## config.mk

```make
export PLATFORM = ihp-sg13g2
export DESIGN_NAME = decode_ctrl_stage
export DESIGN_NICKNAME = d
export VERILOG_FILES = /design/src/rtl/cpu_isa_pkg.sv /design/src/rtl/decode_ctrl_comb.sv /design/src/rtl/decode_ctrl_stage.sv
export SDC_FILE = /design/constraint.sdc
export NUM_CORES = 1
export LEC_CHECK = 0
export BUFFER_PORTS_ARGS = -buffer_cell sg13g2_buf_2
export CORE_AREA = 20 20 83 86
export CTS_CLUSTER_SIZE = 5
export DETAILED_ROUTE_END_ITERATION = 12
export DIE_AREA = 0 0 103 106
export GPL_TIMING_DRIVEN = 0
export PLACE_DENSITY_LB_ADDON = 0.15
export SYNTH_ARGS = -nofsm -noshare
export SYNTH_HDL_FRONTEND = slang
export SYNTH_SLANG_ARGS = --single-unit
```

## constraint.sdc

```tcl
create_clock -name clk -period 1 [get_ports clk]
set_input_delay 0.15 -clock clk [delete_from_list [all_inputs] [get_ports clk]]
set_output_delay 0.15 -clock clk [all_outputs]
set_load 0.05 [all_outputs]
```

## src/rtl/cpu_isa_pkg.sv

```systemverilog
// Shared ISA definitions for the vector CPU pipeline:
// opcodes, func codes, subword widths and instruction field positions.
package cpu_isa_pkg;

   localparam logic [0:5] OP_RTYPE = 6'b101010;
   localparam logic [0:5] OP_VLD   = 6'b100000;
   localparam logic [0:5] OP_VSD   = 6'b100001;
   localparam logic [0:5] OP_VBEZ  = 6'b100010;
   localparam logic [0:5] OP_VBNEZ = 6'b100011;
   localparam logic [0:5] OP_VNOP  = 6'b111100;

   localparam logic [0:5] FN_AND   = 6'd1;
   localparam logic [0:5] FN_OR    = 6'd2;
   localparam logic [0:5] FN_XOR   = 6'd3;
   localparam logic [0:5] FN_NOT   = 6'd4;
   localparam logic [0:5] FN_MOV   = 6'd5;
   localparam logic [0:5] FN_ADD   = 6'd6;
   localparam logic [0:5] FN_SUB   = 6'd7;
   localparam logic [0:5] FN_MULEU = 6'd8;
   localparam logic [0:5] FN_MULOU = 6'd9;
   localparam logic [0:5] FN_SLL   = 6'd10;
   localparam logic [0:5] FN_SRL   = 6'd11;
   localparam logic [0:5] FN_SRA   = 6'd12;
   localparam logic [0:5] FN_RTTH  = 6'd13;
   localparam logic [0:5] FN_DIV   = 6'd14;
   localparam logic [0:5] FN_MOD   = 6'd15;
   localparam logic [0:5] FN_SQEU  = 6'd16;
   localparam logic [0:5] FN_SQOU  = 6'd17;
   localparam logic [0:5] FN_SQRT  = 6'd18;

   localparam logic [0:1] WW_B = 2'b00;
   localparam logic [0:1] WW_H = 2'b01;
   localparam logic [0:1] WW_W = 2'b10;
   localparam logic [0:1] WW_D = 2'b11;

   localparam int OP_HI   = 0;
   localparam int OP_LO   = 5;
   localparam int RD_HI   = 6;
   localparam int RD_LO   = 10;
   localparam int RA_HI   = 11;
   localparam int RA_LO   = 15;
   localparam int RB_HI   = 16;
   localparam int RB_LO   = 20;
   localparam int PPP_HI  = 21;
   localparam int PPP_LO  = 23;
   localparam int WW_HI   = 24;
   localparam int WW_LO   = 25;
   localparam int FUNC_HI = 26;
   localparam int FUNC_LO = 31;

   typedef struct packed {
      logic [0:4] rd;
      logic [0:4] ra;
      logic [0:4] rb;
      logic [0:2] ppp;
      logic [0:1] ww;
      logic       wr_en;
      logic       mem_en;
      logic       mem_wr_en;
      logic       bez;
      logic       bnez;
   } id_ctrl_t;

   function automatic logic func_writes(input logic [0:5] func);
      return (func >= FN_AND) && (func <= FN_SQRT);
   endfunction

endpackage

```

## src/rtl/decode_ctrl_comb.sv

```systemverilog
// Combinational decode of one instruction word into the
// ID-stage control word.
module decode_ctrl_comb
   import cpu_isa_pkg::*;
(
   input  logic [0:31] inst,
   output id_ctrl_t    ctrl
);

   logic [0:5] op;
   logic [0:5] func;

   assign op   = inst[OP_HI:OP_LO];
   assign func = inst[FUNC_HI:FUNC_LO];

   always_comb begin
      ctrl    = '0;
      ctrl.rd = inst[RD_HI:RD_LO];
      ctrl.ra = inst[RA_HI:RA_LO];
      ctrl.rb = inst[RB_HI:RB_LO];
      unique case (1'b1)
         (op == OP_RTYPE): begin
            ctrl.ppp   = inst[PPP_HI:PPP_LO];
            ctrl.ww    = inst[WW_HI:WW_LO];
            ctrl.wr_en = func_writes(func);
         end
         (op == OP_VLD): begin
            ctrl.wr_en  = 1'b1;
            ctrl.mem_en = 1'b1;
         end
         (op == OP_VSD): begin
            ctrl.mem_en    = 1'b1;
            ctrl.mem_wr_en = 1'b1;
         end
         (op == OP_VBEZ):  ctrl.bez  = 1'b1;
         (op == OP_VBNEZ): ctrl.bnez = 1'b1;
         // VNOP and undefined opcodes leave every enable clear
         default: ;
      endcase
   end

endmodule

```

## src/rtl/decode_ctrl_stage.sv

```systemverilog
// ID stage control decode with the ID/EX output register;
// a reset cycle presents a NOP downstream.
module decode_ctrl_stage
   import cpu_isa_pkg::*;
(
   input  logic        clk,
   input  logic        reset,
   input  logic [0:31] inst,
   output logic [0:4]  ID_rD,
   output logic [0:4]  ID_rA,
   output logic [0:4]  ID_rB,
   output logic [0:2]  ID_ppp,
   output logic [0:1]  ID_WW,
   output logic        ID_wrEn,
   output logic        ID_memEn,
   output logic        ID_memwrEn,
   output logic        ID_decode_ctrl_bez,
   output logic        ID_decode_ctrl_bnez
);

   id_ctrl_t ctrl_d;
   id_ctrl_t ctrl_q;

   decode_ctrl_comb u_comb (
      .inst (inst),
      .ctrl (ctrl_d)
   );

   always_ff @(posedge clk) begin
      if (reset) ctrl_q <= '0;
      else       ctrl_q <= ctrl_d;
   end

   assign ID_rD               = ctrl_q.rd;
   assign ID_rA               = ctrl_q.ra;
   assign ID_rB               = ctrl_q.rb;
   assign ID_ppp              = ctrl_q.ppp;
   assign ID_WW               = ctrl_q.ww;
   assign ID_wrEn             = ctrl_q.wr_en;
   assign ID_memEn            = ctrl_q.mem_en;
   assign ID_memwrEn          = ctrl_q.mem_wr_en;
   assign ID_decode_ctrl_bez  = ctrl_q.bez;
   assign ID_decode_ctrl_bnez = ctrl_q.bnez;

endmodule

```

## ihp-sg13g2_excerpts/config.mk

```make
# From ihp-sg13g2/config.mk (excerpt)
# The design's config.mk overrides what is set with ?=.
export DONT_USE_CELLS += \
sg13g2_lgcp_1 \
sg13g2_sighold \
sg13g2_slgcp_1 \
sg13g2_dfrbp_2
export IO_PLACER_V ?= Metal2
export IO_PLACER_H ?= Metal3
export CORE_MARGIN ?= 17.5
export PLACE_DENSITY ?= 0.65
export MIN_ROUTING_LAYER    ?= Metal2
export MAX_ROUTING_LAYER    ?= Metal5
```

## ihp-sg13g2_excerpts/tech.lef

```lef
# From ihp-sg13g2/lef/sg13g2_tech.lef (excerpt)
LAYER Metal2
  TYPE ROUTING ;
  DIRECTION VERTICAL ;
  PITCH 0.48 ;
  WIDTH 0.20 ;
END Metal2
LAYER Metal3
  TYPE ROUTING ;
  DIRECTION HORIZONTAL ;
  PITCH 0.42 ;
  WIDTH 0.20 ;
END Metal3
LAYER Metal4
  TYPE ROUTING ;
  DIRECTION VERTICAL ;
  PITCH 0.48 ;
  WIDTH 0.20 ;
END Metal4
LAYER Metal5
  TYPE ROUTING ;
  DIRECTION HORIZONTAL ;
  PITCH 0.42 ;
  WIDTH 0.20 ;
END Metal5
# From ihp-sg13g2/lef/sg13g2_stdcell.lef (excerpt)
SITE CoreSite
  CLASS CORE ;
  SIZE 0.48 BY 3.78 ;
END CoreSite
```

## ihp-sg13g2_excerpts/setRC.tcl

```tcl
# From ihp-sg13g2/setRC.tcl (excerpt)
# kohm/um and pF/um, for estimates until the routed wires are extracted.
set_layer_rc -layer Metal2 -resistance 2.53519E-03 -capacitance 1.69121E-04
set_layer_rc -layer Metal3 -resistance 1.54329E-03 -capacitance 1.82832E-04
set_layer_rc -layer Metal4 -resistance 6.31424E-04 -capacitance 1.66454E-04
set_layer_rc -layer Metal5 -resistance 6.84051E-04 -capacitance 8.57431E-05
set_wire_rc -signal -resistance 2.07259E-03 -capacitance 1.73072E-04
set_wire_rc -clock -resistance 2.48603E-03 -capacitance 1.44812E-04
```

## ihp-sg13g2_excerpts/cells.lib

```liberty
/* Excerpt of the cell library that the flow read, with its values unchanged. Cells: for some kinds
   of gate, the type with the most total area after synthesis. It also covers part of the worst
   setup path after layout. Some of that path's arcs have their delay table, with only the index
   points near the path's slews and loads. The other tables are samples, cut to their first index
   points. Other cells, attributes and tables are omitted. */
/* ihp-sg13g2/lib/sg13g2_stdcell_typ_1p20V_25C.lib */
library (sg13g2_stdcell_typ_1p20V_25C) {
  delay_model : table_lookup;
  capacitive_load_unit (1,pf);
  leakage_power_unit : "1pW";
  time_unit : "1ns";
  voltage_unit : "1V";
  nom_temperature : 25;
  nom_voltage : 1.2;
  operating_conditions (sg13g2_stdcell_typ_1p20V_25C) {
    process : 1;
    temperature : 25;
    voltage : 1.2;
  }
  lu_table_template (TIMING_DELAY_7x7ds1) {
    variable_1 : input_net_transition;
    variable_2 : total_output_net_capacitance;
  }
  power_lut_template (passive_POWER_7x1ds1) {
    variable_1 : input_transition_time;
  }
  cell (sg13g2_and2_1) {
    area : 9.072;
    cell_leakage_power : 137.61;
    pin (X) {
      direction : "output";
      function : "(A*B)";
    }
    pin (A) {
      direction : "input";
      capacitance : 0.00254256;
    }
    pin (B) {
      direction : "input";
      capacitance : 0.00253612;
    }
  }
  cell (sg13g2_buf_2) {
    area : 9.072;
    pin (X) {
      direction : "output";
      function : "A";
      timing () {
        related_pin : "A";
        timing_sense : positive_unate;
        timing_type : combinational;
        cell_rise (TIMING_DELAY_7x7ds1) {
          index_1 ("0.0186, 0.0966");
          index_2 ("0.0468, 0.078");
          values ( \
            "0.126202, 0.169967", \
            "0.164723, 0.20844" \
          );
        }
      }
    }
    pin (A) {
      direction : "input";
      capacitance : 0.00261926;
    }
  }
  cell (sg13g2_dfrbpq_1) {
    area : 48.9888;
    cell_leakage_power : 510.516;
    pin (Q) {
      direction : "output";
      function : "IQ";
      timing () {
        related_pin : "CLK";
        timing_sense : non_unate;
        timing_type : rising_edge;
        cell_rise (TIMING_DELAY_7x7ds1) {
          index_1 ("0.0186, 0.0966");
          index_2 ("0.001, 0.0234, 0.039");
          values ( \
            "0.156312, 0.221556, 0.264872", \
            "0.193883, 0.259702, 0.303134" \
          );
        }
      }
    }
    pin (CLK) {
      direction : "input";
      capacitance : 0.00276968;
      internal_power () {
        rise_power (passive_POWER_7x1ds1) {
          index_1 ("0.0186, 0.0966");
          values ( \
            "0.0110468, 0.0106605" \
          );
        }
      }
    }
    pin (D) {
      direction : "input";
      capacitance : 0.00141962;
    }
    pin (RESET_B) {
      direction : "input";
      capacitance : 0.00508666;
    }
    ff (IQ,IQN) {
      clear : "RESET_B'";
      clocked_on : "CLK";
      next_state : "D";
    }
  }
  cell (sg13g2_nor2b_1) {
    area : 9.072;
    cell_leakage_power : 130.258;
    pin (Y) {
      direction : "output";
      function : "!(A+!B_N)";
    }
    pin (A) {
      direction : "input";
      capacitance : 0.00292348;
    }
    pin (B_N) {
      direction : "input";
      capacitance : 0.00226593;
    }
  }
}
```

# Use of the excerpt's cells after synthesis
# synth_cells_by_type
cell_type	count	total_area_um2
dfrbpq_1	25	1224.7
nor2b_1	15	136.1
and2_1	6	54.4
types not in the excerpt (17)	22	230.4
total	68	1645.7

# Slew, load and delay along the final worst setup path
# Extracted parasitics: loads include the wires, and delays are computed at the effective capacitance, not at the whole load.
# layout_path_start
kind	flip-flop to output port
launch_clk_at_ns	0.2026
# layout_path_arcs
cell_type	arc	edges	wire_delay_in_ns	input_slew_ns	fanout	output_load_pF	arc_delay_ns
dfrbpq_1	CLK -> Q	rise -> rise	0.0000	0.0751	1	0.0050	0.1952
buf_2	A -> X	rise -> rise	0.0001	0.0314	1	0.0532	0.1410
# layout_capture
t_arrival_ns	0.5395
required_time_ns	0.8500
slack_ns	0.3105

==> impl_metrics.toml <==
[status]
status = "finished, final reports clean"

[final_layout]
layout.cell_area.non_filler_um2 = 2410
fraction_of_layout_cells_with_a_size_suffix_above_1_pct = 42.4
number_of_standard_cells_in_the_layout_taps_in_and_fillers_out = 158
num-nets-final = 191
layout.core_utilization_pct = 63.7
synthToLayoutAreaGrowth_pct = 46.2
antenna_cells = 0

[clock_tree]
htree_levels = 2
numClockSinks = 25
cts.path.max_buffers = 2
post_cts_resized = 0
tritoncts = "done"
clk_pin_slew_worst_paths_ns = 0.08
post_cts_setup_buffer_count = 0
number_of_buffers_added_by_the_clock_tree_synthesis_step = 5
cts_hold_buffers = 0
clockRootBuffer = "sg13g2_buf_2"

[critical_path]
timing.critical_path.buf_inv = 1
worst_path_dominant_cell_family = "flip-flops"
worst-endpoint-arrival_ns = 0.54
critical_path.max_stage_delay_ns = 0.20
path_type_of_the_worst_setup_path = "flop to output port"
cp_max_fo = 1
critical_path_sink_type = "output port"
worstPathRequired_ns = 0.85
critical_path.slowest_cell = "sg13g2_dfrbpq_1"
worstSetupStartpointType = "flop"
ordered_cell_list_for_the_critical_path = "buf_2"

[power_and_ir_drop]
power_switching_mw = 0.311
netSwitchingFraction_pct = 16.7
power_frac_comb_pct = 9.1
seq_power_share_pct = 73.8
power.ir.vdd_worst_v = 0.00384
pwr_density_cell_nw_per_um2 = 773
power_frac_clock_pct = 17.0
internal_mw = 1.55
cellLeakagePower_nw = 96.8

[grt]
grt_overflow_total = 0
grt_antenna_before_repair = 0
metal2_layer_usage_reported_by_global_route_pct = 10.7
maximum_number_of_pins_on_one_net_before_global_route_repair = 9
grt_metal4_usage_pct = 0
global_route_usage_over_all_layers_pct = 4.49
first_pass_grt_wire_length_mm = 4.78
number_of_global_route_vias_before_repair = 701
grt_use_metal3_pct = 7.67
top_usage_layer_grt = "Metal2"

[sta]
worst_slew_margin_rel_pct = 92.4
number_of_max_fanout_violations_in_the_final_report = 0
rsz_0062_raised_after_global_routing = "false"
max_freq_mhz = 1450
worst_pin_slew_ns = 0.190
timing.hold.ws_ns = 0.0742
layout_worst_path_cycle_share_pct = 69.0
fin_tns_setup_ns = 0
time_the_final_worst_path_needs_with_i_o_delays_and_setup_ns = 0.690
setup_viol = 0
hold_violations = 0
report.final.slew_viol_count = 0

[synth]
synth_mux_area_share_pct = 0
ys_seq_area_share_pct = 74.4
synth_top_area_share_pct = 74.4
leading_post_synthesis_cells_by_cell_area = "sg13g2_dfrbpq_1 74%, sg13g2_nor2b_1 8.3%, sg13g2_and2_1 3.3%, sg13g2_and3_1 1.5%, sg13g2_nor4_2 1.3%"
synthesized_netlist_cell_count = 68
share_of_synthesized_cell_area_in_and_or_nand_and_nor_gates_pct = 21.2
synth_flop_cell = "sg13g2_dfrbpq_1"
synth_comb_area_leader = "simple AND/OR/NAND/NOR gates"
post-synth-top-area-cell = "sg13g2_dfrbpq_1"
netlist_area_um2 = 1650
synth.lib_cells_used.distinct = 20
post_synth_xor_area_fraction_pct = 0
synthesized_area_divided_by_synthesized_cell_count_um2 = 24.2
synth_commonest_cells = "25 x sg13g2_dfrbpq_1, 15 x sg13g2_nor2b_1, 6 x sg13g2_and2_1"
yosys_register_bits = 25
synth_most_common_cell = "sg13g2_dfrbpq_1"
number_of_warnings_printed_during_yosys_synthesis = 1
synth_compound_gate_area_share_pct = 1.65

[routing]
avgRoutedWirePerCell_um = 21.0
metal4RoutedLength_um = 31
metal3_wire_len_mm = 1.63
route.final.wire_length_mm = 3.32
route.antenna.remaining_nets = 0
drt_pass1_iterations = 4
num_vias = 644
wl_metal2_mm = 1.65
drt_iter0_drc = 17
drc = 0
vias_per_cell = 4.08

[die]
die_height_um = 106
core.rowCount = 16
start_util_pct = 43.6
io_pins = 59
die_area_um2 = 10900
floorplan.core_area_um2 = 3770
well_tap_count = 0
fp.dieW_um = 103

[place]
gpl.final_weighted_congestion = 0.588
portBuffers = 57
dp.cells = 150
placed_area_um2 = 2340
detailedPlacementHpwl_mm = 2.77

[run]
cap_violations = 0

[worst_hold_path]
hp-class = "input port to flop"
==> routing by layer <==
layer   share of wire (%)  vias to the layer above
Metal1                  -                      391
Metal2                 50                      251
Metal3                 49                        2
Metal4               0.94                        0
Metal5                  0                        -
==> cells by family after synthesis <==
group / Yosys count
DFF: 25
buffers and inverters: 5
other: 1
and+or+nand+nor: 34
AOI/OAI and AO/OA: 3
==> final timing paths <==
check	from	to	slack, ns	depth (start not counted)
worst max-delay path	ID_rD[0]	ID_rD[0]	0.31	1
worst min-delay path	inst[5]	ID_wrEn	0.07	2
==> cell type report <==
cell class,instances,area [µm²]
Clock inverter,3,16.3
Timing Repair Buffer,58,524
Clock buffer,5,45.4
Fill cell,206,1370
Multi-Input combinational cell,37,376
Sequential cell,25,1220
Tie cell,25,181
Inverter,3,16.3
Buffer,2,21.8
==> per-stage QoR <==
step / setup WS [ns] / power (mW)
after floorplan: 0.257 / 1.49
after global placement: 0.145 / 1.57
after detailed placement: 0.137 / 1.57
after CTS: 0.289 / 1.88
after global routing: 0.246 / 1.92
final: 0.310 / 1.86
==> sequential cells by signal, indices dropped and copies added, names as in the netlist <==
register,count
ID_rA,5
ID_rB,5
ID_rD,5
ID_ppp,3
ID_WW,2
ID_decode_ctrl_bez,1
ID_decode_ctrl_bnez,1
ID_memEn,1
ID_memwrEn,1
ID_wrEn,1
==> power by group through the flow <==
stage | clock network (mW) | registers (mW) | logic, mW
CTS | 0.335 | 1.37 | 0.170
detailed placement | 0 | 1.40 | 0.170
floorplan | 0 | 1.45 | 0.0406
global placement | 0 | 1.40 | 0.167
global route | 0.368 | 1.37 | 0.183
finish | 0.317 | 1.37 | 0.170
==> placed cells by master (no fill, tap or decap), drive strengths merged, types with 2 or more instances in the layout <==
master | Yosys | routed
buf | 2 | 65
dfrbpq | 25 | 25
tiehi | 1 | 25
nor2b | 15 | 15
inv | 3 | 6
and2 | 6 | 6
nand2b | 3 | 3
a21oi | 2 | 2
and3 | 2 | 2
nor4 | 2 | 2
Note: power is estimated with default switching activity, not from simulation.
